===== src/rtl/wb_port_sched.sv =====
// Writeback-port scheduler: arbitrates late load returns, a small in-order deferral
// queue and the WB stage onto the single RF write port and single CSR write port.
module wb_port_sched #(
    parameter int DEPTH = 2,
    parameter int XLEN  = 64
) (
    input  logic                     clk,
    input  logic                     rst,
    input  logic                     wb_valid_i,
    input  logic                     wb_rf_we_i,
    input  logic [4:0]               wb_rd_i,
    input  logic [XLEN-1:0]          wb_data_i,
    input  logic                     wb_csr_we_i,
    input  logic [11:0]              wb_csr_addr_i,
    input  logic [XLEN-1:0]          wb_csr_data_i,
    input  logic                     ld_valid_i,
    input  logic [4:0]               ld_rd_i,
    input  logic [XLEN-1:0]          ld_data_i,
    input  logic [4:0]               rs1_addr_i,
    input  logic [4:0]               rs2_addr_i,
    output logic                     wb_stall_o,
    output logic                     rf_we_o,
    output logic [4:0]               rf_waddr_o,
    output logic [XLEN-1:0]          rf_wdata_o,
    output logic                     csr_we_o,
    output logic [11:0]              csr_waddr_o,
    output logic [XLEN-1:0]          csr_wdata_o,
    output logic                     rs1_pend_o,
    output logic                     rs2_pend_o,
    output logic [$clog2(DEPTH):0]   q_count_o
);

    localparam int PW = $clog2(DEPTH);
    localparam int CW = PW + 1;
    localparam logic [CW-1:0] FullCount = CW'(DEPTH);

    typedef struct packed {
        logic            rfWe;
        logic [4:0]      rd;
        logic [XLEN-1:0] data;
        logic            csrWe;
        logic [11:0]     csrAddr;
        logic [XLEN-1:0] csrData;
    } entry_t;

    entry_t           entry_q [DEPTH];
    logic [DEPTH-1:0] valid_q, valid_d;
    logic [PW-1:0]    wrPtr_q, rdPtr_q;
    logic [CW-1:0]    count_q;

    logic             qFull, qEmpty, accept, push, pop, bypass;
    entry_t           wbEntry, issueSrc;

    logic             rfWe_q, rfWe_d;
    logic [4:0]       rfWaddr_q, rfWaddr_d;
    logic [XLEN-1:0]  rfWdata_q, rfWdata_d;
    logic             csrWe_q, csrWe_d;
    logic [11:0]      csrWaddr_q, csrWaddr_d;
    logic [XLEN-1:0]  csrWdata_q, csrWdata_d;
    logic             rs1Pend, rs2Pend;

    assign qFull    = (count_q == FullCount);
    assign qEmpty   = (count_q == '0);
    assign accept   = wb_valid_i && !qFull;
    assign pop      = !ld_valid_i && !qEmpty;
    assign push     = accept && (ld_valid_i || !qEmpty);
    assign bypass   = accept && !ld_valid_i && qEmpty;
    assign wbEntry  = {wb_rf_we_i, wb_rd_i, wb_data_i, wb_csr_we_i, wb_csr_addr_i, wb_csr_data_i};
    assign issueSrc = qEmpty ? wbEntry : entry_q[rdPtr_q];

    // Port selection: load return first, then the queue head, then a bypassed WB input.
    always_comb begin
        rfWe_d     = 1'b0;
        rfWaddr_d  = '0;
        rfWdata_d  = '0;
        csrWe_d    = 1'b0;
        csrWaddr_d = '0;
        csrWdata_d = '0;
        if (ld_valid_i) begin
            rfWe_d    = (ld_rd_i != 5'd0);
            rfWaddr_d = ld_rd_i;
            rfWdata_d = ld_data_i;
        end else if (pop || bypass) begin
            rfWe_d     = issueSrc.rfWe && (issueSrc.rd != 5'd0);
            rfWaddr_d  = issueSrc.rd;
            rfWdata_d  = issueSrc.data;
            csrWe_d    = issueSrc.csrWe;
            csrWaddr_d = issueSrc.csrAddr;
            csrWdata_d = issueSrc.csrData;
        end
    end

    always_comb begin
        valid_d = valid_q;
        if (pop) begin
            valid_d[rdPtr_q] = 1'b0;
        end
        if (push) begin
            valid_d[wrPtr_q] = 1'b1;
        end
    end

    always_ff @(posedge clk or negedge rst) begin
        if (!rst) begin
            for (int i = 0; i < DEPTH; i++) begin
                entry_q[i] <= '0;
            end
            valid_q <= '0;
            wrPtr_q <= '0;
            rdPtr_q <= '0;
            count_q <= '0;
        end else begin
            if (push) begin
                entry_q[wrPtr_q] <= wbEntry;
                wrPtr_q          <= wrPtr_q + PW'(1);
            end
            if (pop) begin
                rdPtr_q <= rdPtr_q + PW'(1);
            end
            if (push && !pop) begin
                count_q <= count_q + CW'(1);
            end else if (pop && !push) begin
                count_q <= count_q - CW'(1);
            end
            valid_q <= valid_d;
        end
    end

    always_ff @(posedge clk or negedge rst) begin
        if (!rst) begin
            rfWe_q     <= 1'b0;
            rfWaddr_q  <= '0;
            rfWdata_q  <= '0;
            csrWe_q    <= 1'b0;
            csrWaddr_q <= '0;
            csrWdata_q <= '0;
        end else begin
            rfWe_q     <= rfWe_d;
            rfWaddr_q  <= rfWaddr_d;
            rfWdata_q  <= rfWdata_d;
            csrWe_q    <= csrWe_d;
            csrWaddr_q <= csrWaddr_d;
            csrWdata_q <= csrWdata_d;
        end
    end

    // Only queued writes count as hazards; x0 is never pending.
    always_comb begin
        rs1Pend = 1'b0;
        rs2Pend = 1'b0;
        for (int i = 0; i < DEPTH; i++) begin
            if (valid_q[i] && entry_q[i].rfWe) begin
                if (entry_q[i].rd == rs1_addr_i) begin
                    rs1Pend = 1'b1;
                end
                if (entry_q[i].rd == rs2_addr_i) begin
                    rs2Pend = 1'b1;
                end
            end
        end
        if (rs1_addr_i == 5'd0) begin
            rs1Pend = 1'b0;
        end
        if (rs2_addr_i == 5'd0) begin
            rs2Pend = 1'b0;
        end
    end

    assign wb_stall_o  = qFull;
    assign rf_we_o     = rfWe_q;
    assign rf_waddr_o  = rfWaddr_q;
    assign rf_wdata_o  = rfWdata_q;
    assign csr_we_o    = csrWe_q;
    assign csr_waddr_o = csrWaddr_q;
    assign csr_wdata_o = csrWdata_q;
    assign rs1_pend_o  = rs1Pend;
    assign rs2_pend_o  = rs2Pend;
    assign q_count_o   = count_q;

endmodule

===== config.mk =====
export PLATFORM = ihp-sg13g2
export DESIGN_NAME = wb_port_sched
export DESIGN_NICKNAME = d
export VERILOG_FILES = /design/src/rtl/wb_port_sched.sv
export SDC_FILE = /design/constraint.sdc
export NUM_CORES = 1
export LEC_CHECK = 0
export BUFFER_PORTS_ARGS = -buffer_cell sg13g2_buf_2
export CORE_UTILIZATION = 60
export CTS_CLUSTER_SIZE = 7
export DETAILED_ROUTE_END_ITERATION = 10
export PLACE_DENSITY_LB_ADDON = 0.25
export SLEW_MARGIN = 15
export SYNTH_ARGS = -nofsm -noshare
export SYNTH_HDL_FRONTEND = slang
export SYNTH_SLANG_ARGS = --single-unit

===== constraint.sdc =====
create_clock -name clk -period 1.8 [get_ports clk]
set_input_delay 0.27 -clock clk [delete_from_list [all_inputs] [get_ports clk]]
set_output_delay 0.27 -clock clk [all_outputs]
set_load 0.005 [all_outputs]

==> results of run 1 <==
metal layers:
metal | up-vias | global-route usage | wire (um)
Metal1 | 7268 | - | -
Metal4 | 0 | 0.003239 | 1862
Metal3 | 270 | 0.1881 | 32990
Metal2 | 6673 | 0.2985 | 40430
Metal5 | - | 0 | 0
registers in the layout (all words and copies together) (netlist names):
| signal | count |
|---|---|
| wrPtr_q | 1 |
| rf_waddr_o | 5 |
| valid_q | 2 |
| rdPtr_q | 1 |
| csr_we_o | 1 |
| rf_wdata_o | 64 |
| csr_waddr_o | 12 |
| rf_we_o | 1 |
| entry_q | 294 |
| q_count_o | 2 |
| csr_wdata_o | 64 |
cells by family (layout without fill, tap and decap cells):
kind of cell / count (synthesis) / count (layout)
XOR/XNOR: 23 / 23
multiplexers: 441 / 441
AO/OA/AOI/OAI: 225 / 225
buffers and inverters: 143 / 763
flip-flops: 447 / 447
AND/OR/NAND/NOR: 326 / 326
worst max-delay path: stages, from the launching register on:
cell and delay [ns]:
dfrbpq_1 0.23, xor2_1 0.14, nor4_1 0.19, nand4_1 0.16
a22oi_1 0.17, buf_2 0.13
power groups by stage:
stage               Sequential, W  Combinational (W)  Clock (W)
floorplan                  0.0209            0.00820          0
finish                     0.0213             0.0109    0.00954
CTS                        0.0213             0.0109    0.00958
detailed placement         0.0214             0.0108          0
global placement           0.0213             0.0105          0
global route               0.0216             0.0118    0.00993
through the flow:
step	hold slack [ns]	instance area, um2	utilization	total power, W	std cells
global route	0.03363	44790	0.7331	0.04343	2225
floorplan	0.2713	37300	-	0.02908	1605
finish	0.06874	44790	0.7331	0.04176	2225
global placement	0.2907	41110	0.6729	0.03176	2141
detailed placement	0.2949	41110	0.6730	0.03217	2142
CTS	0.02958	44790	0.7331	0.04181	2225
final timing paths:
kind	from	end	slack [ns]	cells after the start
max in group asynchronous	rst	valid_q[0]	0.94	4
worst min-delay path	ld_rd_i[1]	rf_waddr_o[1]	0.07	3
worst max register to register	rdPtr_q	csr_wdata_o[41]	0.36	6
worst min register to register	wrPtr_q	wrPtr_q	0.30	1
min in group asynchronous	rst	entry_q[126]	0.35	2
worst max-delay path	entry_q[288]	rs2_pend_o	0.13	5
placed cells by master, fill, tap and decap left out, drive strengths merged:
cell         count
nand2           84
and2             2
nand4            4
a21oi          146
mux2           441
nor2b           71
xor2            17
a21o             6
a22oi            2
buf            757
or2              1
nand3          143
a221oi           1
o21ai           70
nor2             7
inv              5
dlygate4sd3      1
nor4             9
dfrbpq         447
xnor2            6
nand2b           5
area by class of cell:
class                      instances  share of cell area
sequential                       447              0.4889
timing repair buffer             677              0.1336
clock inverter                     1           0.0001215
multi-input combinational       1015              0.2953
clock buffer                      81             0.08155
inverter                           4           0.0004861
==> metrics.md, run 1 <==
| Metric | Value |
|---|---|
| Fraction of the yosys area taken by sequential cells | 0.5871 |
| Post-Syn Nets | 1835 |
| Flop pwr share | 0.511 |
| Initial antenna violation count | 0 |
| PD cells | 932.4 nW/um2 |
| Post-synth top cells | dfrbpq_1, mux2_1, a21oi_1, nand3_1, nand2_1 |
| Mux share of post-synthesis cell area | 0.2145 |
| DRC viols | 0 |
| Crit path launch type | flip-flop |
| CTS sink count | 447 |
| Routed vias | 14210 |
| CP Max Fanout | 4 |
| Initial drt markers | 742 |
| Failing checks | fanout limit |
| Detailed Routing Iterations Pass 1 | 4 |
| Net switching fraction of the power | 0.2227 |
| Comb pwr share | 0.261 |
| Ant diodes | 0 |
| Register area | 21900 um2 |
| Slew Limit Fails | 0 |
| Die ar. | 80840 um2 |
| F_max | 0.6000 GHz |
| Number of global-route vias before repair | 15140 |
| Complex-gate fraction of the synthesized area | 0.05555 |
| Well tap count | 0 |
| CTS max path bufs | 3 |
| Initial Util | 0.6105 |
| Nets | 2456 |
| Internal | 0.03246 W |
| Final Setup Violations | 0 |
| Fillcell total | 2427 |
| Critical path class | reg2out |
| Setup crit end kind | primary output |
| Synth warn | 1 |
| Worst vdd ir | 0.02160 V |
| Routability congestion estimate | 0.5736 |
| XOR/XNOR Fraction of Synth Area | 0.008951 |
| Area of the multi-input gates | 13220 um2 |
| Post-CTS Hold Fix Bufs | 1 |
| Largest family of logic cells by synthesized area | multiplexers |
| Post-Syn Area | 37300 um2 |
| Setup Skew | 0.008702 ns |
| Psw | 0.009298 W |
| Synth top area cells | dfrbpq_1, mux2_1, a21oi_1 |
| P_leak | 1417 nW |
| Total CTS buffers | 81 |
| Worst EP arrival | 1.40 ns |
| HPWL Detailed | 58.32 mm |
| CP Data Required Time | 1.53 ns |
| Worst-Margin Slew | 0.4754 ns |
| Share of cells above drive strength 1 | 0.2351 |
| Die Y | 284.3 um |
| Dpl ws | 0.2416 ns |
| I/O pin cnt | 382 |
| Clk network pwr share | 0.228 |
| Yosys top cell by area | dfrbpq_1 |
| RSZ-0062 raised after global routing | false |
| Ys flop type | dfrbpq_1 |
| Avg Synthesized Cell Area | 23.24 um2 |
| TritonCTS clock tree | done |
| Status | finished, violations left |
| # Max-Cap Violations | 0 |
| Cell Rows | 65 |
| Max-fanout violation count | 1 |
| Most instantiated library cell after synthesis | dfrbpq_1 |
| Vias per cell | 6.387 |
| Clk Latency, worst-skew pair | 0.39 ns |
| Setup Buffers After CTS | 0 |
| Largest net degree at the start of global routing | 17 |
| Synth cell types | 24 |
| Post_cts resized | 0 |
| H-tree levels | 4 |
| Post-Synthesis Cells | 1605 |
| Reg clk slew, reported paths | 0.02 ns |
| Setup ws final | 0.1334 ns |
| Final period util | 0.9259 |
| Top cell type's share of synthesized area | 0.5871 |
| FF+latch count, synth | 447 |
| GR Overflow Total | 0 |
| Die boundary width | 284.3 um |
| Port buffer count | 381 |
| Core Area | 61090 um2 |
| DRT antenna net count | 0 |
| WL/cell | 33.83 um |
| Worst hold path type | in2reg |
| Final Hold Violating Endpoints | 0 |
| Simple-Gate Fraction of Synth Area | 0.07550 |
| Gr usage total | 0.1197 |
| Relative slew slack | 0.8104 |
| WL final | 75.28 mm |
| First-pass GRT wire length | 113.5 mm |
| Fin Setup TNS | 0 ns |
| Syn-to-layout area delta | 20.08% |
| CTS Root Cell | buf_8 |
| Crit path time final | 1.667 ns |
(Power assumes the default switching activity.)
==> inputs of run 2 (changes only) <==
==> constraint.sdc (replaced) <==
create_clock -name clk -period 1.8 [get_ports clk]
set_input_delay 0.36 -clock clk [delete_from_list [all_inputs] [get_ports clk]]
set_output_delay 0.36 -clock clk [all_outputs]
set_load 0.005 [all_outputs]
==> run 2 against run 1 <==
Against the previous run: the run still ends with fanout limit unresolved; fmax shrank 0.73%; clock-buffer cell count is the same; first-iteration DRC count grew 6.2%; core utilization grew 0.074 points; non-clock buffer count grew 18; die area is the same; critical path type unchanged; largest power group unchanged.
==> metrics.md, run 2 (synthesized netlist as in run 1, its figures left out) <==
| Metric | Value |
|---|---|
| Status | finished, violations left |
| Failing checks | fanout limit |
| Commonest cells after routing, fill and taps aside | dfrbpq_1, mux2_1, buf_2 |
| Setup ws final | 0.1211 ns (-0.01232 ns) |
| RSZ-0062 raised after global routing | false |
| Commonest non-fill, non-tap cell in the layout | dfrbpq_1 |
| Setup Buffers After CTS | 0 (unchanged) |
| Initial antenna violation count | 0 (unchanged) |
| Area of the multi-input gates | 13250 um2 (+0.16%) |
| Worst hold margin | 0.1598 ns (+0.09107 ns) |
| Core Area | 61090 um2 (unchanged) |
| Most flop-heavy register | entry_q |
| Number of global-route vias before repair | 15170 (+0.21%) |
| Relative slew slack | 0.8825 (+0.07208) |
| PD cells | 930.9 nW/um2 (-0.15%) |
| Layout Cells excl Fill | 2243 (+0.81%) |
| Final period util | 0.9327 (+0.006846) |
| Metal3 WL | 32.44 mm (-1.7%) |
| Reg clk slew, reported paths | 0.02 ns (about the same) |
| Die boundary width | 284.3 um (unchanged) |
| F_max | 0.5956 GHz (-0.73%) |
| H-tree levels | 4 (unchanged) |
| TritonCTS clock tree | done |
| DRT antenna net count | 0 (unchanged) |
| Post_cts resized | 0 (unchanged) |
| CTS Root Cell | buf_8 |
| Detailed Routing Iterations Pass 1 | 5 (+1) |
| Well tap count | 0 (unchanged) |
| Vias per cell | 6.339 (-0.75%) |
| Worst-Margin Slew | 0.2946 ns (-0.1807 ns) |
| Crit path launch type | flip-flop |
| First-pass GRT wire length | 112.3 mm (-1.1%) |
| Crit path time final | 1.679 ns (+0.01232 ns) |
| Slew Limit Fails | 0 (unchanged) |
| Critical-path top delay cell | dfrbpq_1 |
| Inst Count DP | 2161 (+0.89%) |
| Top cell family by delay on the critical path | simple AND/OR/NAND/NOR gates |
| WL/cell | 33.38 um (-1.3%) |
| Die Y | 284.3 um (unchanged) |
| HPWL Detailed | 58.36 mm (about the same) |
| Cell Rows | 65 (unchanged) |
| Worst vdd ir | 0.01329 V (-38%) |
| Dpl ws | 0.1737 ns (-0.06789 ns) |
| Port buffer count | 381 (unchanged) |
| Syn-to-layout area delta | 20.20% |
| CTS sink count | 447 (unchanged) |
| Post-CTS Hold Fix Bufs | 0 (-1) |
| Gr usage total | 0.1188 (-0.0009184) |
| Initial Util | 0.6105 (unchanged) |
| Fillcell total | 2419 (-0.33%) |
| Worst hold path type | in2reg |
| Routed vias | 14220 (+0.056%) |
| Critical path, cell by cell | xor2_1 > nor4_2 > nand4_1 > a22oi_1 > buf_2 |
| Die ar. | 80840 um2 (unchanged) |
| P_leak | 1408 nW (-0.58%) |
| Setup crit end kind | primary output |
| Fin Setup TNS | 0 ns (unchanged) |
| Max-fanout violation count | 1 (unchanged) |
| Register area | 21900 um2 (about the same) |
| Wl on Metal2 | 40.04 mm (-0.95%) |
| WL final | 74.87 mm (-0.55%) |
| DRC viols | 0 (unchanged) |
| CP Data Required Time | 1.44 ns (-0.09 ns) |
| Final Setup Violations | 0 (unchanged) |
| Setup Skew | 0.007475 ns (-0.001226 ns) |
| Nets | 2474 (+0.73%) |
| Largest net degree at the start of global routing | 17 (unchanged) |
| CP Max Fanout | 4 (unchanged) |
| CP peak stage delay | 0.23 ns (about the same) |
| CTS max path bufs | 3 (unchanged) |
| Ant diodes | 0 (unchanged) |
| Critical path class | reg2out |
| Metal4 WL | 2.388 mm (+28%) |
| Clk Latency, worst-skew pair | 0.40 ns (about the same) |
| GR Overflow Total | 0 (unchanged) |
| Bufs and invs on worst path | 1 (unchanged) |
| Initial drt markers | 788 (+6.2%) |
| Final Hold Violating Endpoints | 0 (unchanged) |
| Max FFs per register | 294 (unchanged) |
| Share of cells above drive strength 1 | 0.2358 (+0.0007887) |
| I/O pin cnt | 382 (unchanged) |
| Routability congestion estimate | 0.5879 (+2.5%) |
| Worst EP arrival | 1.32 ns (-0.08 ns) |
| # Max-Cap Violations | 0 (unchanged) |
| Total CTS buffers | 81 (unchanged) |
## run 2: cell types whose count changed in the layout (fill, tap and decap cells not counted)
cell           before  now
dfrbpq_1          447  446
buf_8              16    8
buf_1             234  250
dfrbpq_2            0    1
nor4_1              9    7
nor4_2              0    2
dlygate4sd3_1       1    0
buf_4               8   10
buf_2             419  428
## run 2: path summary, 6_finish.rpt
kind	startpoint	to	slack, ns	cells after the start
min reg2reg	entry_q[195]	entry_q[195]	0.31	1
min	ld_data_i[5]	rf_wdata_o[5]	0.16	2
max in group asynchronous	rst	entry_q[131]	0.71	5
max reg2reg	q_count_o[1]	entry_q[273]	0.35	8
max	entry_q[291]	rs2_pend_o	0.12	5
min in group asynchronous	rst	entry_q[259]	0.29	2
## run 2: cell type report
class | instances | share of cell area
inverters | 4 | 0.0004857
flip-flops and latches | 447 | 0.4885
repair buffers | 695 | 0.1340
multi-input cells | 1015 | 0.2954
clock buffers | 81 | 0.08147
clock inverters | 1 | 0.0001214
## run 2: metal layers
layer / global-route usage / part of all wire
Metal2: 0.2957 / 0.53
Metal3: 0.1857 / 0.43
Metal4: 0.005044 / 0.032
Metal5: 0 / 0
## run 2: worst register-to-register path, stage by stage, from the launching register on
cell and delay, ns:
dfrbpq_1 0.22, buf_1 0.11, nor2b_1 0.06, o21ai_1 0.10, nor2_1 0.14, buf_2 0.19, buf_4 0.16, buf_1 0.15
mux2_1 0.19
## run 2: power by group
part | switching [W] | total, W | internal [W]
Clock | 0.00305 | 0.00954 | 0.00649
Combinational | 0.00476 | 0.0108 | 0.00607
Sequential | 0.00148 | 0.0214 | 0.0199
Total | 0.00930 | 0.0417 | 0.0324
## run 2: through the flow
stage,total power [W],area (um2),utilization
after floorplan,0.02908,37300,-
after global placement,0.03173,41140,0.6735
after detailed placement,0.03214,41150,0.6736
after CTS,0.04176,44810,0.7335
after global routing,0.04342,44830,0.7339
final,0.04174,44830,0.7339
==> inputs of run 3 (changes only) <==
Settings changed: CORE_UTILIZATION 60 to 56.
Clock period 1.8 ns to 1.59 ns, I/O delays scaled along.
==> run 3 against run 2 <==
Against the previous run: the flow finishes with violations (fanout limit, setup timing); routed wire length up 1.2%; hold slack got worse by 0.049 ns; combinational power up 20%; critical path depth stayed put; non-clock buffer count unchanged; worst setup slack got worse by 0.13 ns; register-to-register slack worse by 0.24 ns; die area up 6.2%; clock skew down 0.0021 ns; global-route usage decreased by 0.61 points; cell area increased by 1.3%; highest routed layer unchanged.
==> metrics.md, run 3 (synthesized netlist as in run 1, its figures left out) <==
| Metric | Value |
|---|---|
| Die ar. | 85890 um2 (+6.2%) |
| Critical-path top delay cell | dfrbpq_1 |
| P_leak | 1650 nW (+17%) |
| # Max-Cap Violations | 0 (unchanged) |
| Largest net degree at the start of global routing | 17 (unchanged) |
| Port buffer count | 381 (unchanged) |
| DRC viols | 0 (unchanged) |
| Cell Rows | 67 (+3.1%) |
| RR Startpoint | q_count_o[1] |
| Worst vdd ir | 0.01488 V (+12%) |
| Fillcell total | 2726 (+13%) |
| Nets | 2474 (unchanged) |
| Ant diodes | 0 (unchanged) |
| Setup crit end kind | primary output |
| Worst hold margin | 0.1113 ns (-0.04853 ns) |
| Crit path launch | entry_q[291] |
| Well tap count | 0 (unchanged) |
| Worst setup path end | rs2_pend_o |
| CTS sink count | 447 (unchanged) |
| Reg-to-Reg End | entry_q[132] |
| Crit path launch type | flip-flop |
| Syn-to-layout area delta | 21.80% |
| Core Area | 65280 um2 (+6.9%) |
| CTS max path bufs | 3 (unchanged) |
| I/O pin cnt | 382 (unchanged) |
| Initial Util | 0.5713 (-0.03918) |
| CP peak stage delay | 0.21 ns (-0.02 ns) |
| Commonest cells after routing, fill and taps aside | buf_2, mux2_1, dfrbpq_1 |
| Initial drt markers | 774 (-1.8%) |
| Crit path time final | 1.595 ns |
| Power, Total | 0.04796 W (+15%) |
| First-pass GRT wire length | 113.4 mm (+0.99%) |
| Dpl ws | -0.08739 ns (-0.2611 ns) |
| CP Max Fanout | 2 (-2) |
| Failing checks | fanout limit, setup timing |
| Setup Skew | 0.005401 ns (-0.002074 ns) |
| Gr usage total | 0.1127 (-0.006120) |
| Worst-Margin Slew | 0.2730 ns (-0.02160 ns) |
| H-tree levels | 4 (unchanged) |
| Critical path class | reg2out |
| Cells on worst reg2reg path | 8 (unchanged) |
| F_max | 0.6271 GHz |
| Setup slack, reg-to-reg | 0.11 ns (-0.24 ns) |
| Clk Latency, worst-skew pair | 0.40 ns (about the same) |
| Detailed Routing Iterations Pass 1 | 5 (unchanged) |
| Setup ws final | -0.004550 ns (-0.1256 ns) |
| WL/cell | 33.76 um (+1.2%) |
| Initial antenna violation count | 0 (unchanged) |
| DRT antenna net count | 0 (unchanged) |
| Most flop-heavy register | entry_q |
| Slew Limit Fails | 0 (unchanged) |
| CTS Root Cell | buf_8 |
| Reg clk slew, reported paths | 0.02 ns (about the same) |
| Final Hold Violating Endpoints | 0 (unchanged) |
| GR Overflow Total | 0 (unchanged) |
| HPWL Detailed | 58.72 mm (+0.63%) |
| Total CTS buffers | 81 (unchanged) |
| Max FFs per register | 294 (unchanged) |
| Worst EP arrival | 1.28 ns (-0.04 ns) |
| Share of cells above drive strength 1 | 0.2653 (+0.02942) |
| Vias per cell | 6.354 (+0.23%) |
| Commonest non-fill, non-tap cell in the layout | buf_2 |
| Worst hold path type | in2reg |
| Final Setup Violations | 1 (+1) |
| Final period util | 1.003 |
| Status | finished, violations left |
| PD cells | 1056 nW/um2 (+13%) |
| Max-fanout violation count | 1 (unchanged) |
| Routed vias | 14250 (+0.23%) |
| Relative slew slack | 0.8911 (+0.008613) |
| CP Data Required Time | 1.27 ns (-0.17 ns) |
| Critical path, cell by cell | xor2_1 > nor4_2 > nand4_1 > a22oi_1 > buf_2 |
| Routability congestion estimate | 0.5689 (-3.2%) |
| Die Y | 293.1 um (+3.1%) |
| Die boundary width | 293.1 um (+3.1%) |
| TritonCTS clock tree | done |
| Number of global-route vias before repair | 15380 (+1.4%) |
| WL final | 75.73 mm (+1.2%) |
| RSZ-0062 raised after global routing | true |
## run 3: cell types whose count changed in the layout (fill, tap and decap cells not counted)
cell / delta
buf_4: +4
buf_2: +23
nor4_2: +2
buf_8: +30
dfrbpq_1: -7
dfrbpq_2: +7
buf_1: -57
nor4_1: -2
## run 3: per-layer routing
layer,track usage,up-vias,wire [um]
Metal5,0,-,0
Metal4,0.004424,0,2023
Metal3,0.1767,249,32840
Metal2,0.2796,6698,40870
Metal1,-,7305,-
## run 3: metrics by stage
stage | util | instance area [um2] | cells | setup TNS (ns)
after floorplan | - | 37300 | 1605 | 0
after global placement | 0.6377 | 41630 | 2151 | 0
after detailed placement | 0.6382 | 41660 | 2155 | -1.156
after CTS | 0.6951 | 45380 | 2241 | 0
after global routing | 0.6959 | 45430 | 2243 | -0.1835
final | 0.6959 | 45430 | 2243 | -0.004550
## run 3: worst min path at each step
stage	startpoint	to	slack, ns	cells after the start
after detailed placement	wrPtr_q	wrPtr_q	0.29	1
after CTS	ld_data_i[1]	rf_wdata_o[1]	0.07	2
final	ld_data_i[40]	rf_wdata_o[40]	0.11	2
after global placement	wrPtr_q	wrPtr_q	0.29	1
after floorplan	wrPtr_q	wrPtr_q	0.27	1
after global routing	ld_data_i[52]	rf_wdata_o[52]	0.05	2
## run 3: area by class of cell
type,instances,area (um2),share of cell area
sequential,447,21910,0.4824
clock inverter,1,5.443,0.0001198
inverter,4,21.77,0.0004793
multi-input combinational,1015,13270,0.2920
clock buffer,81,3652,0.08040
timing repair buffer,695,6568,0.1446
## run 3: repair_timing
item,4_1_cts,5_1_grt
hold buffers,0,0
setup endpoints to repair,2,10
pin swaps,5,5
resized for setup,10,4
setup buffers,4,2
## run 3: power breakdown
part	internal, W	switching [W]	total, W
Combinational	0.00748	0.00547	0.0130
Clock	0.00735	0.00344	0.0108
Sequential	0.0225	0.00170	0.0242
## run 3: worst max-delay path, delay by kind of cell, from the launching register on
kind	cells	cell delay (ns)
flip-flops	1	0.21
XOR/XNOR	1	0.13
AO/OA/AOI/OAI	1	0.13
buffers and inverters	1	0.11
AND/OR/NAND/NOR	2	0.30
